$ cat src/rtl/mw93_master.sv
// rtl/mw93_master.sv - Microwire (93xx EEPROM) command master; optional poll timeout via MW_POLL_TIMEOUT_EN
`timescale 1ns/1ps
module mw93_master #(
    parameter int ADDR_W  = 6,
    parameter int DATA_W  = 16,
    parameter int CLK_DIV = 4,
    parameter int POLL_TO = 4096
) (
    input  logic              clk,
    input  logic              rst_n,
    input  logic              cmd_valid,
    output logic              cmd_ready,
    input  logic [1:0]        cmd_op,
    input  logic [ADDR_W-1:0] cmd_addr,
    input  logic [DATA_W-1:0] cmd_wdata,
    output logic              rsp_valid,
    output logic [DATA_W-1:0] rsp_rdata,
    output logic              rsp_err,
    output logic              busy,
    output logic              mw_cs,
    output logic              mw_sk,
    output logic              mw_di,
    input  logic              mw_do
);

    localparam int HDR_W = 3 + ADDR_W;
    localparam int FRM_W = HDR_W + DATA_W;
    localparam int BIT_W = $clog2(FRM_W);
    localparam int CNT_W = $clog2(2 * CLK_DIV);

    localparam logic [BIT_W-1:0]  HDR_LAST  = BIT_W'(HDR_W - 1);
    localparam logic [BIT_W-1:0]  FRM_LAST  = BIT_W'(FRM_W - 1);
    localparam logic [CNT_W-1:0]  LOW_LAST  = CNT_W'(CLK_DIV - 1);
    localparam logic [CNT_W-1:0]  CELL_LAST = CNT_W'(2 * CLK_DIV - 1);
    localparam logic [ADDR_W-1:0] EWEN_ADDR = {2'b11, {(ADDR_W-2){1'b0}}};

    localparam logic [1:0] OP_READ  = 2'b00;
    localparam logic [1:0] OP_WRITE = 2'b01;
    localparam logic [1:0] OP_ERASE = 2'b10;

    // Illegal divider or timeout values cannot produce a valid SK waveform
    if (CLK_DIV < 3 || POLL_TO < 1) begin : g_bad_params
        $error("mw93_master: CLK_DIV must be >= 3 and POLL_TO >= 1");
    end

    typedef enum logic [2:0] {
        S_IDLE, S_START, S_SHIFT, S_RDIN, S_GAP, S_POLL, S_DONE
    } state_t;

    state_t            state;
    logic [1:0]        op;
    logic [FRM_W-1:0]  sh;
    logic [DATA_W-1:0] rd_sh;
    logic [DATA_W-1:0] rd_next;
    logic [CNT_W-1:0]  div_cnt;
    logic [BIT_W-1:0]  bit_cnt;
    logic              do_meta;
    logic              do_sync;
    logic [1:0]        hdr_op;
    logic [ADDR_W-1:0] hdr_addr;
    logic [DATA_W-1:0] hdr_data;
    logic              err_q;

`ifdef MW_POLL_TIMEOUT_EN
    localparam int PW = $clog2(POLL_TO + 1);
    localparam logic [PW-1:0] POLL_LAST = PW'(POLL_TO - 1);
    logic [PW-1:0] poll_cnt;
    assign rsp_err = err_q;
`else
    assign rsp_err = 1'b0;
`endif

    assign busy    = ~cmd_ready;
    assign rd_next = {rd_sh[DATA_W-2:0], do_sync};

    // Translate the bus opcode into the on-wire opcode/address/data fields
    always_comb begin
        hdr_op   = 2'b10;
        hdr_addr = cmd_addr;
        hdr_data = '0;
        case (cmd_op)
            OP_READ:  hdr_op = 2'b10;
            OP_WRITE: begin
                hdr_op   = 2'b01;
                hdr_data = cmd_wdata;
            end
            OP_ERASE: hdr_op = 2'b11;
            default: begin
                hdr_op   = 2'b00;
                hdr_addr = EWEN_ADDR;
            end
        endcase
    end

    // Two-flop synchroniser for the asynchronous EEPROM data output
    always_ff @(posedge clk or negedge rst_n) begin
        if (!rst_n) begin
            do_meta <= 1'b0;
            do_sync <= 1'b0;
        end else begin
            do_meta <= mw_do;
            do_sync <= do_meta;
        end
    end

    // Frame sequencer: all pin and response outputs are registered here
    always_ff @(posedge clk or negedge rst_n) begin
        if (!rst_n) begin
            state     <= S_IDLE;
            op        <= OP_READ;
            sh        <= '0;
            rd_sh     <= '0;
            div_cnt   <= '0;
            bit_cnt   <= '0;
            cmd_ready <= 1'b1;
            rsp_valid <= 1'b0;
            rsp_rdata <= '0;
            err_q     <= 1'b0;
            mw_cs     <= 1'b0;
            mw_sk     <= 1'b0;
            mw_di     <= 1'b0;
`ifdef MW_POLL_TIMEOUT_EN
            poll_cnt  <= '0;
`endif
        end else begin
            rsp_valid <= 1'b0;
            err_q     <= 1'b0;
            case (state)
                S_IDLE: begin
                    if (cmd_valid) begin
                        op        <= cmd_op;
                        sh        <= {1'b1, hdr_op, hdr_addr, hdr_data};
                        bit_cnt   <= '0;
                        div_cnt   <= '0;
                        mw_cs     <= 1'b1;
                        mw_sk     <= 1'b0;
                        mw_di     <= 1'b0;
                        cmd_ready <= 1'b0;
                        state     <= S_START;
                    end
                end
                S_START: begin
                    if (div_cnt == LOW_LAST) begin
                        div_cnt <= '0;
                        mw_di   <= sh[FRM_W-1];
                        state   <= S_SHIFT;
                    end else begin
                        div_cnt <= div_cnt + 1'b1;
                    end
                end
                S_SHIFT: begin
                    if (div_cnt == LOW_LAST) begin
                        mw_sk <= 1'b1;
                    end
                    if (div_cnt == CELL_LAST) begin
                        mw_sk   <= 1'b0;
                        div_cnt <= '0;
                        bit_cnt <= bit_cnt + 1'b1;
                        sh      <= sh << 1;
                        if (bit_cnt == ((op == OP_WRITE) ? FRM_LAST : HDR_LAST)) begin
                            mw_di <= 1'b0;
                            case (op)
                                OP_READ:  state <= S_RDIN;
                                OP_WRITE, OP_ERASE: begin
                                    mw_cs <= 1'b0;
                                    state <= S_GAP;
                                end
                                default: begin
                                    mw_cs     <= 1'b0;
                                    rsp_valid <= 1'b1;
                                    state     <= S_DONE;
                                end
                            endcase
                        end else begin
                            mw_di <= sh[FRM_W-2];
                        end
                    end else begin
                        div_cnt <= div_cnt + 1'b1;
                    end
                end
                S_RDIN: begin
                    if (div_cnt == LOW_LAST) begin
                        mw_sk <= 1'b1;
                    end
                    if (div_cnt == CELL_LAST) begin
                        mw_sk   <= 1'b0;
                        div_cnt <= '0;
                        bit_cnt <= bit_cnt + 1'b1;
                        rd_sh   <= rd_next;
                        if (bit_cnt == FRM_LAST) begin
                            mw_cs     <= 1'b0;
                            rsp_rdata <= rd_next;
                            rsp_valid <= 1'b1;
                            state     <= S_DONE;
                        end
                    end else begin
                        div_cnt <= div_cnt + 1'b1;
                    end
                end
                S_GAP: begin
                    if (div_cnt == LOW_LAST) begin
                        div_cnt  <= '0;
                        mw_cs    <= 1'b1;
                        state    <= S_POLL;
`ifdef MW_POLL_TIMEOUT_EN
                        poll_cnt <= '0;
`endif
                    end else begin
                        div_cnt <= div_cnt + 1'b1;
                    end
                end
                S_POLL: begin
                    if (do_sync) begin
                        mw_cs     <= 1'b0;
                        rsp_valid <= 1'b1;
                        state     <= S_DONE;
                    end
`ifdef MW_POLL_TIMEOUT_EN
                    else if (poll_cnt == POLL_LAST) begin
                        mw_cs     <= 1'b0;
                        rsp_valid <= 1'b1;
                        err_q     <= 1'b1;
                        state     <= S_DONE;
                    end else begin
                        poll_cnt <= poll_cnt + 1'b1;
                    end
`endif
                end
                S_DONE: begin
                    cmd_ready <= 1'b1;
                    state     <= S_IDLE;
                end
                default: begin
                    mw_cs     <= 1'b0;
                    mw_sk     <= 1'b0;
                    mw_di     <= 1'b0;
                    cmd_ready <= 1'b1;
                    state     <= S_IDLE;
                end
            endcase
        end
    end

endmodule

$ cat config.mk
export PLATFORM = asap7
export DESIGN_NAME = mw93_master
export DESIGN_NICKNAME = d
export VERILOG_FILES = /design/src/rtl/mw93_master.sv
export SDC_FILE = /design/constraint.sdc
export NUM_CORES = 1
export LEC_CHECK = 0
export ABC_AREA = 1
export BUFFER_PORTS_ARGS = -buffer_cell BUFx2_ASAP7_75t_R
export CAP_MARGIN = 15
export CORE_ASPECT_RATIO = 2
export CORE_MARGIN = 0.75
export CORE_UTILIZATION = 40
export CORNER = BC
export DETAILED_ROUTE_END_ITERATION = 12
export GPL_ROUTABILITY_DRIVEN = 0
export HOLD_SLACK_MARGIN = 10.0
export PLACE_DENSITY = 0.69
export RECOVER_POWER = 25
export SLEW_MARGIN = 10
export SYNTH_ARGS = -nofsm -noshare
export SYNTH_HDL_FRONTEND = slang
export SYNTH_SLANG_ARGS = --single-unit
$ cat constraint.sdc
# times in ps, capacitances in fF
create_clock -name clk -period 510 [get_ports clk]
set_input_delay 102 -clock clk [delete_from_list [all_inputs] [get_ports clk]]
set_output_delay 102 -clock clk [all_outputs]
set_load 2 [all_outputs]
==> results of run 1 <==
[report_power, final]
| part | internal (W) | switching (W) |
|---|---|---|
| Clock | 0.0000822 | 0.0000805 |
| Combinational | 0.000216 | 0.000325 |
| Sequential | 0.000292 | 0.0000833 |
[final timing paths]
path | slack, ps | end | cells past startpoint
setup / recovery | 216 | sh[17] | 7
max in group asynchronous | 319 | mw_cs | 2
hold reg to reg | 32 | do_sync | 1
min in group asynchronous | 78 | do_meta | 1
hold / removal | 32 | do_sync | 1
setup reg to reg | 216 | sh[17] | 7
[flip-flops by register name (all words and copies together) (netlist names), 2 cells and up]
| signal | cells |
|---|---|
| rsp_rdata | 16 |
| div_cnt | 3 |
| op | 2 |
| sh | 25 |
| rd_sh | 15 |
| state | 3 |
| bit_cnt | 5 |
[stage by stage]
stage	total power (W)	std cells	setup WS (ps)	area, sq um	hold slack (ps)
after detailed placement	0.000920	677	214	70.3	31.8
final	0.00108	693	216	72.2	31.6
after CTS	0.00108	693	212	72.2	32.0
after global routing	0.00112	693	199	72.2	33.5
after floorplan	0.000872	518	296	64.7	30.8
after global placement	0.000912	677	219	70.3	31.4
[cell usage after synthesis (3+ instances only)]
master,count,area share [%]
NAND2x2,6,1.4
NOR2x2,5,1.2
NOR3x1,5,1.3
DFFASRHQNx1,76,47
AND3x1,7,1.0
AOI21x1,11,2.1
OA21x2,18,3.0
AOI22x1,3,0.71
AO21x2,14,2.3
INVx1,71,5.1
NAND3x1,3,0.78
OR4x1,3,0.50
OAI21x1,12,2.3
AND2x2,8,1.1
BUFx2,12,1.4
BUFx6f,5,1.2
AO21x1,55,7.8
INVx2,3,0.28
OAI22x1,13,3.1
NAND2x1,32,4.6
NOR2x1,70,10
[cells by family after synthesis]
logic type             count (synthesis)  share of synthesized area, %
AO/OA/AOI/OAI                        128                          21.8
other                                  2                         0.142
XOR/XNOR                               2                         0.522
buffers and inverters                 94                          8.38
flip-flops                            76                          46.9
AND/OR/NAND/NOR                      141                          22.2
[area by class of cell]
| class | instances | area share [%] |
|---|---|---|
| Tie cell | 77 | 4.66 |
| Sequential cell | 76 | 39.9 |
| Multi-Input combinational cell | 271 | 37.9 |
| Clock buffer | 14 | 2.34 |
| Tap cell | 128 | 5.17 |
| Inverter | 75 | 4.66 |
| Clock inverter | 2 | 0.242 |
| Timing Repair Buffer | 50 | 5.07 |
[per-layer routing]
| metal | vias up | track usage [%] | part of all wire (%) |
|---|---|---|---|
| M1 | 1560 | - | - |
| M2 | 2202 | 13.1 | 33 |
| M3 | 155 | 17.2 | 58 |
| M4 | 49 | 1.64 | 4.2 |
| M5 | 0 | 3.31 | 5.2 |
| M6 | 0 | 0 | 0 |
| M7 | - | 0 | 0 |
==> flow_summary_export.csv, run 1 <==
group,metric,value,unit
die,core_area,151,sq um
synthesis,ys.flop_type,"DFFASRHQNx1",
timing,skew,3.78,ps
timing,tightest_slew,203,ps
layout,antenna_cells,0,
route,drtIter0Drc,41,
critical_path,path_buf_inv,1,
status,status,"finished clean",
synthesis,ys_seq_area_share,46.9,%
flow_run,maxCapViolCount,0,
die,dieArea,195,sq um
synthesis,yosysWarnings,1,
place,port_buffers,49,
route,ant_nets,0,
synthesis,synthDistinctLibCells,30,
timing,layout_min_cycle_time,294,ps
clock_tree,cts_buffers,9,
route,wl_m4,47,microns
synthesis,avgSynthCellArea,0.139,sq um
route,vias,3966,
clock_tree,numClockSinks,76,
synthesis,netlist_instances,443,
grt,grt_pass1_vias,3976,
min_path,hold_path_class,"reg2reg",
pwr,p_leak,31.8,nW
timing,hold_viol,0,
critical_path,slowest_delay,76,ps
clock_tree,clockBufferDepth,2,
die,start_util,40.6,%
layout,register_area,28.8,sq um
clock_tree,clkTransAtPathRegs,19,ps
min_path,min_from,"do_meta",
critical_path,crit_family,"simple AND/OR/NAND/NOR gates",
synthesis,syn-cell-area,61.4,sq um
critical_path,cp.required,544,ps
clock_tree,tritoncts,"done",
timing,finalSetupViolCount,0,
route,wire_per_inst,1.61,microns
clock_tree,holdBufCountCts,0,
grt,grt_max_degree,52,
layout,final_nets,588,
route,first_pass_iters,3,
timing,slew_viol_final,0,
timing,fin_tns_setup,0,ps
critical_path,arrival,328,ps
layout,postLayoutCoreUtil,47.8,%
clock_tree,clock_latency,48,ps
critical_path,critPathMostFrequentCell,"NAND2x2",
route,vias_per_cell,5.72,
critical_path,worstSetupStartpointType,"flip-flop",
layout,drive_above_1_share,22.3,%
timing,rsz0062_at_grt,"false",
layout,synthToLayoutAreaGrowth,17.5,%
die,pin_count,51,
clock_tree,cts_resized,0,
layout,n_fill_cell,883,
critical_path,worstSetupPathType,"reg2reg",
timing,relSlewSlack,36.7,%
clock_tree,cts_setup_buffers,0,
critical_path,cp-end-kind,"flip-flop",
die,dieHeight,19.0,microns
die,num_rows,64,
critical_path,crit_start,"state[1]",
critical_path,cp_cell_sequence,"NAND2x2 > NOR2x2 > NAND2x2 > NAND2x2 > NOR2x2 > INVx1 > OAI21x1",
layout,multiInputGateArea,27.4,sq um
clock_tree,htreeDepth,3,
synthesis,synth_async_sr_flop_share,100,%
grt,grt_pass1_wl,1.84,mm
synthesis,ys_ff_latch,76,
route,drt_wl_total,1.12,mm
grt,globalRouteTotalUtil,7.31,%
route,wl_m3,644,microns
timing,clock.fmax,3400,MHz
critical_path,crit_slowest_cell,"DFFASRHQNx1",
layout,final_cell_mix,"DFFASRHQNx1 (76), TIEHIx1 (76), INVx1 (71)",
route,drc,0,
die,die_x,10.3,microns
critical_path,crit_fanout,41,
grt,gr-total-overflow,0,
place,dp.final_hpwl,858,microns
pwr,powerDensity,14900,nW/um^2
timing,period_share,57.6,%
critical_path,reg2reg_from,"state[1]",
pwr,vdd_drop_max,0.00357,V
route,wl_m2,365,microns
clock_tree,cts-root-buf,"BUFx4",
Note: power is estimated with default switching activity, not from simulation.
==> inputs of run 2 (changes only) <==
PLACE_DENSITY = 0.71   (was 0.69)
clock period = 240 ps   (was 510 ps; I/O delays follow)
==> flow_summary_export.csv, run 2 (synthesized netlist as in run 1, its figures left out) <==
group,metric,value,unit
status,status,"finished clean",
layout,synthToLayoutAreaGrowth,20.0,%
layout,largest-register,"sh",
grt,grtUsagem2,13.3,%
timing,hold_viol,0,
timing,relSlewSlack,62.2,%
route,vias,4088,
timing,skew,4.02,ps
layout,n_fill_cell,840,
die,num_rows,64,
layout,largest_reg_flops,25,
grt,grt_pass1_wl,1.88,mm
route,first_pass_iters,3,
timing,tightest_slew,121,ps
route,drt_wl_total,1.14,mm
timing,setup_ws,18.2,ps
pwr,p_switching,0.00106,W
critical_path,crit_slowest_cell,"DFFASRHQNx1",
route,drc,0,
pwr,p_int,0.00127,W
pwr,powerDensity,31600,nW/um^2
die,die_x,10.3,microns
layout,multiInputGateArea,27.4,sq um
layout,design_area,73.7,sq um
layout,final_nets,606,
critical_path,cp.required,274,ps
min_path,hold_path_class,"in2async",
critical_path,cp_cell_sequence,"NAND2x2 > NOR2x2 > NAND2x2 > NAND2x2 > NOR2x2 > BUFx6f > NOR2x1 > AOI21x1",
timing,slew_viol_final,0,
clock_tree,clkTransAtPathRegs,20,ps
critical_path,worstSetupPathType,"reg2reg",
place,preCtsSetupSlack,25.8,ps
pwr,pwr-share-comb,52.3,%
die,core_area,151,sq um
layout,antenna_cells,0,
clock_tree,tritoncts,"done",
die,dieHeight,19.0,microns
pwr,vdd_drop_max,0.00694,V
route,vias_per_cell,5.75,
critical_path,worstSetupStartpointType,"flip-flop",
die,pin_count,51,
clock_tree,htreeDepth,3,
clock_tree,clockBufferDepth,2,
critical_path,r2r_setup_slack,18,ps
place,dp.final_hpwl,889,microns
route,wire_per_inst,1.60,microns
timing,period_share,92.4,%
critical_path,arrival,256,ps
timing,layout_min_cycle_time,222,ps
clock_tree,numClockSinks,76,
critical_path,cp-end-kind,"flip-flop",
grt,globalRouteTotalUtil,7.54,%
timing,clock.fmax,4510,MHz
critical_path,crit_start,"state[1]",
clock_tree,cts_setup_buffers,0,
pwr,p_leak,33.4,nW
layout,register_area,28.8,sq um
clock_tree,clock_latency,49,ps
clock_tree,holdBufCountCts,2,
timing,finalSetupViolCount,0,
layout,reg_top3,"sh (25), rsp_rdata (16), rd_sh (15)",
critical_path,r2r_end,"sh[19]",
pwr,clock_power_share,14.2,%
critical_path,critPathMostFrequentCell,"NAND2x2",
grt,use_m3,17.8,%
clock_tree,cts_buffers,9,
critical_path,slowest_delay,70,ps
clock_tree,cts_resized,0,
critical_path,path_buf_inv,1,
grt,gr-total-overflow,0,
grt,grt_pass1_vias,4137,
clock_tree,cts-root-buf,"BUFx4",
route,ant_nets,0,
critical_path,reg2reg_from,"state[1]",
layout,drive_above_1_share,24.7,%
pwr,seqPwrFrac,33.5,%
timing,rsz0062_at_grt,"false",
route,drtIter0Drc,82,
die,dieArea,195,sq um
layout,final_cell_mix,"DFFASRHQNx1 (76), TIEHIx1 (76), INVx1 (71)",
critical_path,crit_fanout,28,
grt,top_usage_layer,"M3",
place,dpl_cell_area,71.9,sq um
pwr,switching_share,45.4,%
pwr,finalPower,0.00233,W
flow_run,maxCapViolCount,0,
timing,fin_tns_setup,0,ps
critical_path,rr_worst_depth,8,
place,port_buffers,49,
critical_path,crit_family,"simple AND/OR/NAND/NOR gates",
grt,grtUsagem4,1.56,%
grt,grt_max_degree,33,
die,start_util,40.6,%
run 2: cell types whose count changed in the layout (fill, tap and decap cells not counted):
cell and delta:
BUFx2 +4, BUFx8 -3, INVx5 +1, BUFx6f +2, INVx3 -1, BUFx12 +1, INVx4 +2, BUFx3 +12
run 2: cell type report:
cell class / count / area share [%]
Multi-Input combinational cell: 271 / 37.1
Tie cell: 77 / 4.57
Clock buffer: 12 / 1.90
Sequential cell: 76 / 39.1
Clock inverter: 4 / 0.514
Inverter: 75 / 4.57
Tap cell: 128 / 5.06
Timing Repair Buffer: 68 / 7.18
run 2: worst max-delay path by stage:
stage                     depth (start not counted)  slack [ps]       end
after CTS                                         7          23  state[0]
after global placement                            7          26  state[1]
final                                             8          18    sh[19]
after detailed placement                          7          26  state[1]
after floorplan                                   8          39    sh[10]
after global routing                              8          12    sh[19]
run 2: worst reg2reg max path: cells and delay by family, from the launching register on:
kind | cells | stage delay [ps]
flops | 1 | 70
buf+inv | 1 | 23
simple gates | 6 | 104
compound gates | 1 | 10
run 2: metrics by stage:
step	instances	utilization [%]	hold slack, ps
detailed placement	693	47.6	31.3
finish	711	48.8	12.1
floorplan	518	-	22.2
global route	711	48.8	14.6
CTS	711	48.8	15.9
global placement	693	47.6	31.0
run 2: power by group through the flow:
stage / clock network (W) / logic [W] / registers (W)
2_1_floorplan: 0 / 0.00110 / 0.000754
5_1_grt: 0.000351 / 0.00128 / 0.000792
3_3_place_gp: 0 / 0.00120 / 0.000791
4_1_cts: 0.000338 / 0.00122 / 0.000783
3_5_place_dp: 0 / 0.00122 / 0.000793
6_report: 0.000332 / 0.00122 / 0.000781
run 2: per-layer routing:
metal  part of all wire [%]  vias to the layer above  wire, microns
M7                        0                        -              0
M6                        0                        0              0
M5                      5.1                        0             58
M4                      5.3                       52             60
M3                       59                      175            669
M2                       31                     2265            350
M1                        -                     1596              -
==> inputs of run 3 (changes only) <==
CTS_BUF_LIST = BUFx8_ASAP7_75t_R   (was not set)
==> flow_summary_export.csv, run 3 (synthesized netlist as in run 1, its figures left out) <==
group,metric,value,unit
layout,synthToLayoutAreaGrowth,20.6,%
timing,tightest_slew,119,ps
layout,n_fill_cell,835,
route,drtIter0Drc,84,
critical_path,worstSetupPathType,"reg2reg",
timing,layout_min_cycle_time,221,ps
timing,skew,3.15,ps
die,dieHeight,19.0,microns
die,pin_count,51,
critical_path,cp.required,267,ps
layout,reg_top3,"sh (25), rsp_rdata (16), rd_sh (15)",
pwr,finalPower,0.00239,W
route,vias_per_cell,5.71,
die,num_rows,64,
critical_path,r2r_setup_slack,19,ps
critical_path,critPathMostFrequentCell,"NAND2x2",
clock_tree,clockBufferDepth,2,
grt,gr-total-overflow,0,
min_path,hold_path_class,"in2reg",
route,wire_per_inst,1.62,microns
critical_path,crit_fanout,28,
pwr,p_leak,33.9,nW
layout,postLayoutCoreUtil,49.0,%
layout,largest-register,"sh",
die,die_x,10.3,microns
critical_path,worstSetupStartpointType,"flip-flop",
layout,antenna_cells,0,
pwr,vdd_drop_max,0.00744,V
place,dp.final_hpwl,889,microns
grt,globalRouteTotalUtil,7.59,%
timing,hold_ws,17.3,ps
layout,multiInputGateArea,27.4,sq um
pwr,powerDensity,32300,nW/um^2
clock_tree,numClockSinks,76,
flow_run,maxCapViolCount,0,
timing,finalSetupViolCount,0,
route,drt_wl_total,1.15,mm
die,dieArea,195,sq um
die,start_util,40.6,%
timing,slew_viol_final,0,
layout,final_nets,605,
clock_tree,cts_buffers,9,
clock_tree,htreeDepth,3,
layout,register_area,28.8,sq um
clock_tree,cts_resized,0,
layout,drive_above_1_share,24.4,%
critical_path,crit_slowest_cell,"DFFASRHQNx1",
route,ant_nets,0,
die,core_area,151,sq um
layout,final_cell_mix,"DFFASRHQNx1 (76), TIEHIx1 (76), INVx1 (72)",
place,port_buffers,49,
timing,period_share,92.3,%
timing,clock.fmax,4520,MHz
clock_tree,tritoncts,"done",
route,drc,0,
status,status,"finished clean",
route,first_pass_iters,2,
route,vias,4057,
critical_path,arrival,248,ps
timing,relSlewSlack,62.8,%
clock_tree,clock_latency,42,ps
clock_tree,clkTransAtPathRegs,14,ps
grt,grt_pass1_wl,1.89,mm
critical_path,slowest_delay,68,ps
critical_path,cp_cell_sequence,"NAND2x2 > NOR2x2 > NAND2x2 > NAND2x2 > NOR2x2 > BUFx6f > NOR2x1 > AOI21x1",
timing,hold_viol,0,
clock_tree,cts-root-buf,"BUFx8",
grt,grt_pass1_vias,4141,
layout,largest_reg_flops,25,
timing,fin_tns_setup,0,ps
grt,grt_max_degree,33,
critical_path,cp-end-kind,"flip-flop",
timing,rsz0062_at_grt,"false",
## run 3: cell types whose count changed in the layout (fill, tap and decap cells not counted), sizes merged
cell,previous run,this run
BUF,80,77
INV,79,81
## run 3: metrics by stage
| stage | worst slack [ps] | area (sq um) | instances |
|---|---|---|---|
| after floorplan | 38.8 | 64.7 | 518 |
| after global placement | 25.5 | 71.9 | 693 |
| after detailed placement | 25.8 | 71.9 | 693 |
| after CTS | 22.6 | 74.2 | 710 |
| after global routing | 12.9 | 74.1 | 710 |
| final | 18.6 | 74.1 | 710 |
## run 3: where the power goes
| group | internal [W] | leakage [nW] | switching [W] |
|---|---|---|---|
| logic | 0.000500 | 23.8 | 0.000719 |
| registers | 0.000623 | 8.23 | 0.000160 |
| clock network | 0.000202 | 1.86 | 0.000186 |
| total | 0.00133 | 33.9 | 0.00107 |
## run 3: cell type report
cell class	count	area share (%)
Tie cell	77	4.54
Sequential cell	76	38.9
Inverter	75	4.54
Timing Repair Buffer	67	7.04
Clock buffer	10	2.36
Tap cell	128	5.04
Clock inverter	6	0.649
Multi-Input combinational cell	271	37.0
## run 3: routing by layer
metal	vias up	track usage [%]	routed length, microns	share of wire, %
M2	2257	13.3	355	31
M1	1594	-	-	-
M4	53	1.50	54	4.7
M3	153	17.9	673	59
M7	-	0	0	0
M6	0	0	0	0
M5	0	3.89	62	5.4
## run 3: path summary, 6_finish.rpt
path / cells after the start / startpoint / endpoint
max: 8 / state[1] / sh[19]
min: 2 / mw_do / do_meta
max reg2reg: 8 / state[1] / sh[19]
min reg2reg: 1 / do_meta / do_sync
max in group asynchronous: 2 / rst_n / rd_sh[12]
min in group asynchronous: 1 / rst_n / sh[0]
## run 3: what timing repair did
action	in CTS	in global routing
hold buffers	1	0
endpoints found under the hold margin	1	0
setup buffers	0	0
## run 3: worst max-delay path, delay by kind of cell, from the launching register on
kind	cells	cell delay, ps
AOI/OAI and AO/OA	1	10
DFF	1	68
buffers and inverters	1	23
and+or+nand+nor	6	94
